File: src/rtl/stall_pkg.sv
// Shared encodings and defaults for the pipeline stall controller and its
// multiply/divide busy tracker.
package stall_pkg;

    localparam logic [2:0] MD_MULT  = 3'b000;
    localparam logic [2:0] MD_MULTU = 3'b001;
    localparam logic [2:0] MD_DIV   = 3'b010;
    localparam logic [2:0] MD_DIVU  = 3'b011;

    localparam logic [1:0] USE_D    = 2'b00;
    localparam logic [1:0] USE_E    = 2'b01;
    localparam logic [1:0] USE_NONE = 2'b11;

    localparam int unsigned MULT_CYCLES_DEF = 5;
    localparam int unsigned DIV_CYCLES_DEF  = 10;

    typedef enum logic {MdIdle, MdRun} md_state_e;

    function automatic int unsigned max_u(input int unsigned a, input int unsigned b);
        return (a > b) ? a : b;
    endfunction

endpackage

File: src/rtl/md_busy_tracker.sv
// Multiply/divide occupancy tracker: loads the op latency on a valid start and
// counts down; busy covers the start cycle plus every nonzero-count cycle.
module md_busy_tracker
    import stall_pkg::*;
#(
    parameter int unsigned MULT_CYCLES = MULT_CYCLES_DEF,
    parameter int unsigned DIV_CYCLES  = DIV_CYCLES_DEF
) (
    input  logic       clk_i,
    input  logic       reset_i,
    input  logic       start_i,
    input  logic [2:0] md_op_i,
    output logic       busy_o
);

    localparam int unsigned CntW = $clog2(max_u(MULT_CYCLES, DIV_CYCLES) + 1);
    localparam logic [CntW-1:0] MultLoad = CntW'(MULT_CYCLES);
    localparam logic [CntW-1:0] DivLoad  = CntW'(DIV_CYCLES);

    md_state_e       state_q, state_d;
    logic [CntW-1:0] cnt_q, cnt_d;
    logic            is_mult, is_div, start_ok;

    always_comb begin
        is_mult  = (md_op_i == MD_MULT) || (md_op_i == MD_MULTU);
        is_div   = (md_op_i == MD_DIV) || (md_op_i == MD_DIVU);
        start_ok = start_i && (is_mult || is_div);
    end

    always_ff @(posedge clk_i) begin
        if (reset_i) begin
            state_q <= MdIdle;
            cnt_q   <= '0;
        end else begin
            state_q <= state_d;
            cnt_q   <= cnt_d;
        end
    end

    // A start arriving while running is dropped; the D-stage stall prevents it.
    always_comb begin
        state_d = state_q;
        cnt_d   = cnt_q;
        case (state_q)
            MdIdle: begin
                if (start_ok) begin
                    cnt_d   = is_mult ? MultLoad : DivLoad;
                    state_d = MdRun;
                end
            end
            MdRun: begin
                cnt_d = cnt_q - CntW'(1);
                if (cnt_q == CntW'(1)) begin
                    state_d = MdIdle;
                end
            end
            default: begin
                state_d = MdIdle;
                cnt_d   = '0;
            end
        endcase
    end

    always_comb begin
        busy_o = start_ok || (cnt_q != '0);
    end

endmodule

File: src/rtl/stall_ctrl.sv
// Pipeline hazard/stall controller: operand hazards against E and M plus
// multiply/divide occupancy. Optional perf counters under STALL_PERF_EN.
module stall_ctrl
    import stall_pkg::*;
#(
    parameter int unsigned MULT_CYCLES = MULT_CYCLES_DEF,
    parameter int unsigned DIV_CYCLES  = DIV_CYCLES_DEF
) (
    input  logic        Clk,
    input  logic        Reset,
    input  logic [4:0]  RsD,
    input  logic [4:0]  RtD,
    input  logic [1:0]  TuseRsD,
    input  logic [1:0]  TuseRtD,
    input  logic        MDInstrD,
    input  logic        RegWriteE,
    input  logic        MemtoRegE,
    input  logic [4:0]  WriteRegE,
    input  logic        RegWriteM,
    input  logic        MemtoRegM,
    input  logic [4:0]  WriteRegM,
    input  logic        StartE,
    input  logic [2:0]  MDOpE,
    output logic        StallF,
    output logic        StallD,
    output logic        FlushE,
    output logic        BusyMD,
    output logic [31:0] HazStallCnt,
    output logic [31:0] MDStallCnt
);

    logic       busy;
    logic [1:0] tnew_e, tnew_m;
    logic       match_rs_e, match_rt_e, match_rs_m, match_rt_m;
    logic       haz_rs, haz_rt, haz_stall, md_stall, stall;

    md_busy_tracker #(
        .MULT_CYCLES (MULT_CYCLES),
        .DIV_CYCLES  (DIV_CYCLES)
    ) u_md_busy_tracker (
        .clk_i   (Clk),
        .reset_i (Reset),
        .start_i (StartE),
        .md_op_i (MDOpE),
        .busy_o  (busy)
    );

    // $0 is hardwired, so a zero destination never creates a dependency.
    always_comb begin
        tnew_e     = MemtoRegE ? 2'd2 : 2'd1;
        tnew_m     = MemtoRegM ? 2'd1 : 2'd0;
        match_rs_e = RegWriteE && (WriteRegE != 5'd0) && (WriteRegE == RsD);
        match_rt_e = RegWriteE && (WriteRegE != 5'd0) && (WriteRegE == RtD);
        match_rs_m = RegWriteM && (WriteRegM != 5'd0) && (WriteRegM == RsD);
        match_rt_m = RegWriteM && (WriteRegM != 5'd0) && (WriteRegM == RtD);
        haz_rs     = (TuseRsD != USE_NONE)
                     && ((match_rs_e && (TuseRsD < tnew_e)) || (match_rs_m && (TuseRsD < tnew_m)));
        haz_rt     = (TuseRtD != USE_NONE)
                     && ((match_rt_e && (TuseRtD < tnew_e)) || (match_rt_m && (TuseRtD < tnew_m)));
        haz_stall  = haz_rs || haz_rt;
        md_stall   = MDInstrD && busy;
        stall      = haz_stall || md_stall;
    end

    always_comb begin
        StallF = stall;
        StallD = stall;
        FlushE = stall;
        BusyMD = busy;
    end

`ifdef STALL_PERF_EN
    logic [31:0] haz_cnt_q, haz_cnt_d;
    logic [31:0] md_cnt_q, md_cnt_d;

    always_ff @(posedge Clk) begin
        if (Reset) begin
            haz_cnt_q <= '0;
            md_cnt_q  <= '0;
        end else begin
            haz_cnt_q <= haz_cnt_d;
            md_cnt_q  <= md_cnt_d;
        end
    end

    // MD waits are only attributed when no operand hazard explains the stall.
    always_comb begin
        haz_cnt_d = haz_cnt_q;
        md_cnt_d  = md_cnt_q;
        if (haz_stall) begin
            haz_cnt_d = haz_cnt_q + 32'd1;
        end else if (md_stall) begin
            md_cnt_d = md_cnt_q + 32'd1;
        end
    end

    always_comb begin
        HazStallCnt = haz_cnt_q;
        MDStallCnt  = md_cnt_q;
    end
`else
    always_comb begin
        HazStallCnt = 32'd0;
        MDStallCnt  = 32'd0;
    end
`endif

endmodule

File: config.mk
export PLATFORM = asap7
export DESIGN_NAME = stall_ctrl
export DESIGN_NICKNAME = d
export VERILOG_FILES = /design/src/rtl/stall_pkg.sv /design/src/rtl/md_busy_tracker.sv /design/src/rtl/stall_ctrl.sv
export SDC_FILE = /design/constraint.sdc
export NUM_CORES = 1
export LEC_CHECK = 0
export BUFFER_PORTS_ARGS = -buffer_cell BUFx2_ASAP7_75t_R
export CORE_MARGIN = 1
export CORE_UTILIZATION = 40
export CORNER = TC
export DETAILED_ROUTE_END_ITERATION = 7
export GPL_ROUTABILITY_DRIVEN = 1
export PLACE_DENSITY = 0.83
export SLEW_MARGIN = 30
export SYNTH_ARGS = -nofsm -noshare
export SYNTH_HDL_FRONTEND = slang
export SYNTH_HIERARCHICAL = 1
export SYNTH_MINIMUM_KEEP_SIZE = 0
export SYNTH_SLANG_ARGS = --single-unit
File: constraint.sdc
# times in ps, capacitances in fF
create_clock -name Clk -period 320 [get_ports Clk]
set_clock_uncertainty 5 [all_clocks]
set_input_delay 64 -clock Clk [delete_from_list [all_inputs] [get_ports Clk]]
set_output_delay 64 -clock Clk [all_outputs]
set_load 0.5 [all_outputs]
Yosys cells after proc, flatten, opt, wreduce, memory -nomap -nowiden

Index checks and enable logic that the tools add are counted.

$add $sub $neg: 1
Order comparisons: 4
Eq/ne operators: 11
Mux-type cells: 8
Bitwise logic cells: 1
Reductions and logical operators: 26

Operators with widths:

| kind                | count |
|---|---|
| $eq 5x5->1          | 4 |
| $logic_and 1x1->1   | 14 |
| $reduce_bool 5->1   | 2 |
| $logic_or 1x1->1    | 8 |
| $mux 4              | 2 |
| $pmux 4 s2          | 1 |
| $eq 3x2->1 const B  | 2 |
| $eq 4x1->1 const B  | 1 |
| $lt 2x1->1          | 2 |
| $lt 2x2->1          | 2 |
| $ne 2x2->1 const B  | 2 |
| $reduce_bool 4->1   | 1 |
| $sub 4x1->4 const B | 1 |
| $eq 3x1->1 const B  | 1 |
| $logic_not 3->1     | 1 |
| $mux 1              | 3 |
| $mux 2              | 1 |
| $ne 2x1->1 const B  | 1 |
| $pmux 1 s2          | 1 |
| $not 1->1           | 1 |

Flip-flop bits (word level): 5
Input port bits: 35
Output and inout port bits: 68
Word-level logic and storage cells: 53

Logic depth before layout (Yosys ltp)

Gate-level depths: netlist of the first run.

Word-level depth: 8
Depth in mapped cells: 6
Gate-level depth less buffers: 5

Hierarchy

Netlist of the first run, hierarchy kept.

Modules (own cells, without submodules):

| module          | instances | cells each | area each (um^2) | seq. area each (um^2) |
|---|---|---|---|---|
| stall_ctrl      | 1         | 106        | 9.929            | 0.000 |
| md_busy_tracker | 1         | 37         | 4.389            | 1.458 |

Worst setup path before layout of the first run

Ideal clock, no wire load.

Kind: input -> output
From: in WriteRegM[3]
To: out StallD
Arrival time: 229.9 ps
Data required time: 251.0 ps
Setup slack: 21.1 ps
Cell stages on the path: 6
Path buffers: 1
Path through: XOR2x2 OR4x1 OR5x1 NAND2x1 AO222x2 BUFx2

Cells in the longest elaborated chain, start to end: 8
Elaborated cells on any way between the ends: 14
Those cells by class: eq/ne: 2; reduce/logical: 12

RTL lines:

| item                                        | line                               | source |
|---|---|---|
| start, declared                             | stall_ctrl.sv:21                   | `input logic [4:0] WriteRegM,` |
| $reduce_bool 5->1                           | stall_ctrl.sv:54, stall_ctrl.sv:55 |  |
| $logic_and 1x1->1                           | stall_ctrl.sv:54, stall_ctrl.sv:55 |  |
| $logic_and 1x1->1, on equally long branches | stall_ctrl.sv:54, stall_ctrl.sv:55 |  |
| $logic_and 1x1->1, on equally long branches | stall_ctrl.sv:57, stall_ctrl.sv:59 |  |
| $logic_or 1x1->1, on equally long branches  | stall_ctrl.sv:57, stall_ctrl.sv:59 |  |
| $logic_and 1x1->1, on equally long branches | stall_ctrl.sv:57, stall_ctrl.sv:59 |  |
| $logic_or 1x1->1 (*)                        | stall_ctrl.sv:60                   | `haz_stall = haz_rs \|\| haz_rt;` |
| $logic_or 1x1->1 (*)                        | stall_ctrl.sv:62                   | `stall = haz_stall \|\| md_stall;` |
| end, declared                               | stall_ctrl.sv:25                   | `output logic StallD,` |

Every way passes the cells marked *; elsewhere a longest branch is shown, timed or not.

Worst setup path in the final report of the first run

From: in WriteRegM[4]
To: out StallF

Cells in the longest elaborated chain, start to end: 8
Elaborated cells on any way between the ends: 14
Those cells by class: eq/ne: 2; reduce/logical: 12

RTL lines:

| item                                        | line                               | source |
|---|---|---|
| $reduce_bool 5->1                           | stall_ctrl.sv:54, stall_ctrl.sv:55 |  |
| $logic_and 1x1->1                           | stall_ctrl.sv:54, stall_ctrl.sv:55 |  |
| $logic_and 1x1->1, on equally long branches | stall_ctrl.sv:54, stall_ctrl.sv:55 |  |
| $logic_and 1x1->1, on equally long branches | stall_ctrl.sv:57, stall_ctrl.sv:59 |  |
| $logic_or 1x1->1, on equally long branches  | stall_ctrl.sv:57, stall_ctrl.sv:59 |  |
| $logic_and 1x1->1, on equally long branches | stall_ctrl.sv:57, stall_ctrl.sv:59 |  |
| $logic_or 1x1->1 (*)                        | stall_ctrl.sv:60                   |  |
| $logic_or 1x1->1 (*)                        | stall_ctrl.sv:62                   |  |
| end, declared                               | stall_ctrl.sv:24                   | `output logic StallF,` |

Marked as above.

==> out/metrics.csv, run 1 <==
metric,value,unit
status,"finished, final reports clean",
fin crit share,99.45,%
Worst Path Arrival,249,ps
CP Launch Type,input port,
Fin. Hold Viols,0,
post-synthesis compound-gate area fraction,15.78,%
largest family of logic cells by synthesized area,buffers and inverters,
Hold Path End,u_md_busy_tracker/cnt_q[3],
largest net degree at the start of global routing,10,
post-synthesis simple-gate area fraction,14.46,%
f_max,3142,MHz
Synth area leaders,"BUFx2 (34%), XOR2x2 (19%), DFFHQNx1 (10%)",
maxcap violations,0,
post-synthesis sequential area ratio,10.18,%
worst r2r src,u_md_busy_tracker/state_q,
Post-Syn Area per Cell,0.1001,um^2
Post-CTS Hold Fix Bufs,0,
Syn Inst Count,143,
area share of fa/ha/maj cells after synthesis,0,%
CTS tree,done,
drt first pass iters,3,
"Req. time, crit path",251,ps
min-delay src,Reset,
Final ANT Viol Nets,0,
"Cell Area, Synth",14.32,um^2
register bit total from synthesis,5,
final setup TNS,0,ps
Detail Placement HPWL,303.1,um
"Clk Latency, worst-skew pair",36,ps
DRT iter0 DRCs,22,
first-pass GRT wire length,480,um
ys async rst share,0,%
total CTS buffers,3,
Setup crit end kind,output pin,
area share of the largest cell type after synthesis,33.60,%
RD Place Congestion,0.4759,
clock-pin slew on the worst setup and hold paths,12,ps
I/O pin count,103,
chip width,7.982,um
WL/cell,1.414,um
Worst R2R Path Depth,3,
gr ovfl total,0,
CP Class,in -> out,
RSZ-0062 raised after global routing,yes,
number of diodes,0,
Worst-Margin Slew,79.38,ps
vias in the first global route,1221,
Synth cell types,28,
commonest cells in the synthesized netlist,"BUFx2 (66), XOR2x2 (17), INVx1 (8), AO21x1 (7), OR4x1 (6)",
HP Class,in -> reg,
core region area,33.68,um^2
"Slew Viols, Final",0,
die footprint,63.71,um^2
FF-to-FF setup slack,120,ps
initial core utilization,42.51,%
Max VDD drop,0.9813,mV
die height,7.982,um
most frequent cell after synthesis,BUFx2,
ys flop type,DFFHQNx1,
Max-slew headroom,75.19,%
DRC Markers,0,
Yosys warnings,33,
Routed WL,328,um
IO buf count,37,
H-tree depth,1,
Lkg Pwr,12.84,nW
xor and xnor area share after synthesis,21.38,%
Avg Vias per Cell,4.853,
maximum clock insertion buffer count,2,
share of cells above drive strength 1,41.58,%
Final min period,318.3,ps
clock root buffer,BUFx2,
Layout area overhead,26.88,%
Worst Setup SP,WriteRegM[4],
final setup vio count,0,
Vias,1126,
Power Total,0.00009277,W
GRT Overall Usage,5.853,%
CTS sink count,5,
Hold Crit Depth,2,
power density cells,5107,nW/um^2
peak fanout along the critical path,3,
cell taking the most area after synthesis,BUFx2,
Final nets,226,
reg2reg end,u_md_busy_tracker/cnt_q[0],
Rows,21,
==> power breakdown <==
group,switching [W],internal [W],leakage [nW]
Combinational,0.0000185,0.0000301,11.4
Sequential,0.00000273,0.0000212,1.13
Clock,0.00000762,0.0000125,0.273
Total,0.0000289,0.0000639,12.8
==> what timing repair did <==
action | CTS | global route
pin swaps | 10 | 16
setup endpoints to repair | 3 | 3
setup buffers | 0 | 1
resized for setup | 11 | 23
==> per-layer routing <==
metal	track usage (%)	routed length [um]	share of wire [%]
M4	3.105	47	14
M7	0	0	0
M3	8.674	120	37
M2	11.13	103	31
M6	0	0	0
M5	6.906	58	18
==> state kept, by name, indices dropped and copies added (netlist names) <==
name                       count
u_md_busy_tracker/cnt_q        4
u_md_busy_tracker/state_q      1
==> critical path: stages <==
cell and delay, ps:
BUFx12f 14, XOR2x1 23, OR4x1 38, OR5x1 46
NAND2x1 16, AO222x2 29, BUFx3 18
==> kinds of logic (layout without fill, tap and decap cells) <==
logic type / count (synthesis) / count (layout)
xor gates and xnor gates: 19 / 19
DFF: 5 / 5
buffers and inverters: 77 / 61
and+or+nand+nor: 21 / 21
AOI/OAI and AO/OA: 20 / 20
other: 1 / 64
==> through the flow <==
stage / hold slack (ps) / utilization [%] / setup slack (ps) / instances / instance area [um^2]
2_1_floorplan: 53.71 / - / 21.08 / 206 / 17.07
3_3_place_gp: 69.84 / 49.96 / -10.16 / 227 / 16.83
3_5_place_dp: 70.22 / 49.96 / -11.84 / 227 / 16.83
4_1_cts: 40.31 / 51.39 / 0.1052 / 231 / 17.31
5_1_grt: 40.69 / 53.94 / -3.326 / 232 / 18.17
6_report: 41.18 / 53.94 / 1.745 / 232 / 18.17
==> area by class of cell <==
| type | count | area [um^2] |
|---|---|---|
| Clock buffer | 4 | 0.2916 |
| Fill cell | 202 | 15.51 |
| Multi-Input combinational cell | 60 | 7.392 |
| Inverter | 10 | 0.4666 |
| Tap cell | 42 | 1.225 |
| Sequential cell | 5 | 1.458 |
| Timing Repair Buffer | 47 | 4.534 |
| Tie cell | 64 | 2.799 |
==> cell usage in the layout, fill, tap and decap left out, types with 2 or more instances in the layout <==
| cell type | netlist | layout |
|---|---|---|
| OR5x1 | 2 | 2 |
| BUFx3 | 0 | 16 |
| BUFx4f | 0 | 3 |
| XOR2x2 | 17 | 17 |
| INVx2 | 2 | 2 |
| AND4x1 | 4 | 4 |
| OR4x1 | 6 | 6 |
| AO21x1 | 7 | 7 |
| NAND2x1 | 2 | 2 |
| BUFx12f | 0 | 2 |
| BUFx6f | 1 | 5 |
| INVx1 | 8 | 8 |
| OAI21x1 | 2 | 2 |
| OA21x2 | 3 | 3 |
| BUFx2 | 66 | 25 |
| NOR2x1 | 3 | 3 |
| AOI21x1 | 2 | 2 |
| DFFHQNx1 | 5 | 5 |
| TIELOx1 | 1 | 64 |
==> how the worst max path moves through the flow <==
stage                        end  slack [ps]
after floorplan           StallD          21
after global placement    FlushE         -10
after detailed placement  StallD         -12
after CTS                 StallD         0.1
after global routing      StallD          -3
final                     StallF           2
No activity file was read; power rests on OpenSTA's default activity.
==> inputs of run 2 (changes only) <==
Settings changed: CORE_UTILIZATION 40 to 43, GPL_TIMING_DRIVEN set to 0, PLACE_DENSITY 0.83 to 0.88.
Clock period 320 ps to 404 ps, I/O delays scaled along.
==> run 2 against run 1 <==
  * Cell area is 17% higher
  * Clock power is 21% lower
  * Critical path depth is 1 higher
  * Die area is 5.2% lower
  * Highest routed layer unchanged
  * Sequential cell count stayed put
  * Core utilization is 12 points higher
  * Power is 14% lower
  * Global-route usage is 0.69 points higher
  * Non-clock buffer count is 57 higher
  * Sequential power is 23% lower
  * Worst hold slack better by 17 ps
  * Register-to-register slack better by 110 ps
==> out/metrics.csv, run 2 (same netlist as run 1, synthesis figures left out) <==
metric,value,unit,change
CTS sink count,5,,unchanged
CP max stage delay,49,ps,was 46 ps
clock root buffer,BUFx2,,unchanged
core region area,32.46,um^2,was 33.68 um^2
power density cells,3742,nW/um^2,was 5107 nW/um^2
total CTS buffers,3,,unchanged
die height,7.770,um,was 7.982 um
Max VDD drop,2.709,mV,was 0.9813 mV
"Slowest-stage cell, CP",OR5x1,,unchanged
first-pass GRT wire length,505,um,was 480 um
Layout area overhead,48.67,%,was 26.88%
sw frac,31.28,%,was 31.15%
CP dominant cell by count,BUFx2,,
CP cell instances,BUFx2 > XOR2x1 > OR4x1 > OR5x1 > NAND2x1 > AO222x2 > BUFx2 > BUFx2,,was BUFx12f > XOR2x1 > OR4x1 > OR5x1 > NAND2x1 > AO222x2 > BUFx3
Vias,1292,,was 1126
drt first pass iters,3,,unchanged
Final min period,378.1,ps,
final setup vio count,0,,unchanged
H-tree depth,1,,unchanged
Rows,21,,unchanged
pre-CTS WS,26.16,ps,was -11.84 ps
Setup crit end kind,output pin,,unchanged
Avg Vias per Cell,4.471,,was 4.853
Detail Placement HPWL,313.7,um,was 303.1 um
Net Switching,0.00002492,W,was 0.00002890 W
gr ovfl total,0,,unchanged
DRC Markers,0,,unchanged
peak fanout along the critical path,3,,unchanged
status,"finished, final reports clean",,unchanged
max FFs per register,4,,unchanged
Seq pwr share,23.2,%,was 25.8%
Worst path top cell family by delay,simple AND/OR/NAND/NOR gates,,unchanged
worst setup margin,25.87,ps,was 1.745 ps
maxcap violations,0,,unchanged
Reg with most FFs,u_md_busy_tracker/cnt_q,,unchanged
die footprint,60.37,um^2,was 63.71 um^2
DRT iter0 DRCs,19,,was 22
wl on M2,87,um,was 103 um
clock-pin slew on the worst setup and hold paths,12,ps,about the same
Placed Area,21.00,um^2,was 16.83 um^2
Final ANT Viol Nets,0,,unchanged
Logic pwr share,56.8,%,was 52.5%
Post-CTS Hold Fix Bufs,0,,unchanged
Finished Cell Area,21.29,um^2,was 18.17 um^2
GRT Overall Usage,6.539,%,was 5.853%
RSZ-0062 raised after global routing,no,,was yes
RD Place Congestion,0.5069,,was 0.4759
fin crit share,93.60,%,
share of cells above drive strength 1,55.06,%,was 41.58%
I/O pin count,103,,unchanged
Worst-Margin Slew,54.46,ps,was 79.38 ps
CP Class,in -> out,,unchanged
Lkg Pwr,18.98,nW,was 12.84 nW
IO buf count,37,,unchanged
Int Power,0.00005472,W,was 0.00006386 W
"Gates resized, CTS repair",0,,was 11
Power Total,0.00007966,W,was 0.00009277 W
Top Registers,"u_md_busy_tracker/cnt_q (4), u_md_busy_tracker/state_q (1)",,unchanged
final setup TNS,0,ps,unchanged
"most common cell after layout, fill and taps aside",BUFx2,,was TIELOx1
f_max,2645,MHz,
Clock power frac,19.9,%,was 21.7%
initial core utilization,44.12,%,was 42.51%
HP Class,in -> reg,,unchanged
M4 routed WL,63,um,was 47 um
CP Launch Type,input port,,unchanged
maximum clock insertion buffer count,2,,unchanged
Fin. Hold Viols,0,,unchanged
"Clk Latency, worst-skew pair",36,ps,about the same
"leading cell types in the layout, fill and taps excluded","BUFx2 (107), TIELOx1 (64), XOR2x2 (17)",,"was TIELOx1 (64), BUFx2 (25), XOR2x2 (17)"
number of diodes,0,,unchanged
WL M3,128,um,was 120 um
Final nets,283,,was 226
Max-slew headroom,82.98,%,was 75.19%
WL/cell,1.135,um,was 1.414 um
largest net degree at the start of global routing,10,,unchanged
Routed WL,328,um,unchanged
CTS tree,done,,unchanged
setup bufs post-CTS,0,,unchanged
worst path buffer plus inverter count,3,,was 2
"Slew Viols, Final",0,,unchanged
chip width,7.770,um,was 7.982 um
vias in the first global route,1277,,was 1221
Final Core Density,65.59,%,was 53.94%
"Req. time, crit path",318,ps,was 251 ps
Worst Path Arrival,292,ps,was 249 ps
-- run 2: cell types whose count changed in the layout (fill, tap and decap cells not counted) --
cell and delta:
BUFx12f -2, BUFx4f -3, BUFx2 +82, BUFx6f -4
BUFx3 -16
-- run 2: path summary, 6_finish.rpt --
path / cells past startpoint / endpoint / startpoint / slack (ps)
worst min-delay path: 2 / u_md_busy_tracker/cnt_q[3] / Reset / 58
worst max-delay path: 8 / StallF / WriteRegM[4] / 26
worst min register to register: 2 / u_md_busy_tracker/cnt_q[3] / u_md_busy_tracker/cnt_q[3] / 71
worst max register to register: 4 / u_md_busy_tracker/cnt_q[0] / u_md_busy_tracker/state_q / 225
-- run 2: through the flow --
step | hold WS (ps) | instances
floorplan | 64.99 | 206
global placement | 70.46 | 285
detailed placement | 70.65 | 285
CTS | 57.33 | 289
global route | 56.25 | 289
finish | 58.05 | 289
-- run 2: layout make-up --
type                       instances  area [um^2]
fill                             185        11.17
timing repair buffer              37        2.697
clock buffer                       4       0.2916
buffer                            67        4.957
sequential                         5        1.458
inverter                          10       0.4666
multi-input combinational         60        7.392
tap                               42        1.225
tie                               64        2.799
-- run 2: power by group through the flow --
stage	sequential, W	combinational [W]	clock, W
global route	0.0000186	0.0000479	0.0000167
detailed placement	0.0000188	0.0000445	0
floorplan	0.0000185	0.0000328	0
global placement	0.0000188	0.0000442	0
CTS	0.0000185	0.0000446	0.0000161
finish	0.0000185	0.0000453	0.0000159
-- run 2: metal layers --
| metal | vias up | GRT usage, % | share of wire [%] |
|---|---|---|---|
| M3 | 134 | 11.53 | 39 |
| M2 | 544 | 10.30 | 27 |
| M4 | 62 | 6.092 | 19 |
| M6 | 0 | 0 | 0 |
| M5 | 0 | 4.942 | 15 |
| M7 | - | 0 | 0 |
| M1 | 552 | - | - |
-- run 2: worst reg2reg max path, delay by kind of cell, from the launching register on --
kind	cells	stage delay (ps)
buffers and inverters	2	34
AO/OA/AOI/OAI	1	37
AND/OR/NAND/NOR	1	41
flip-flops	1	52
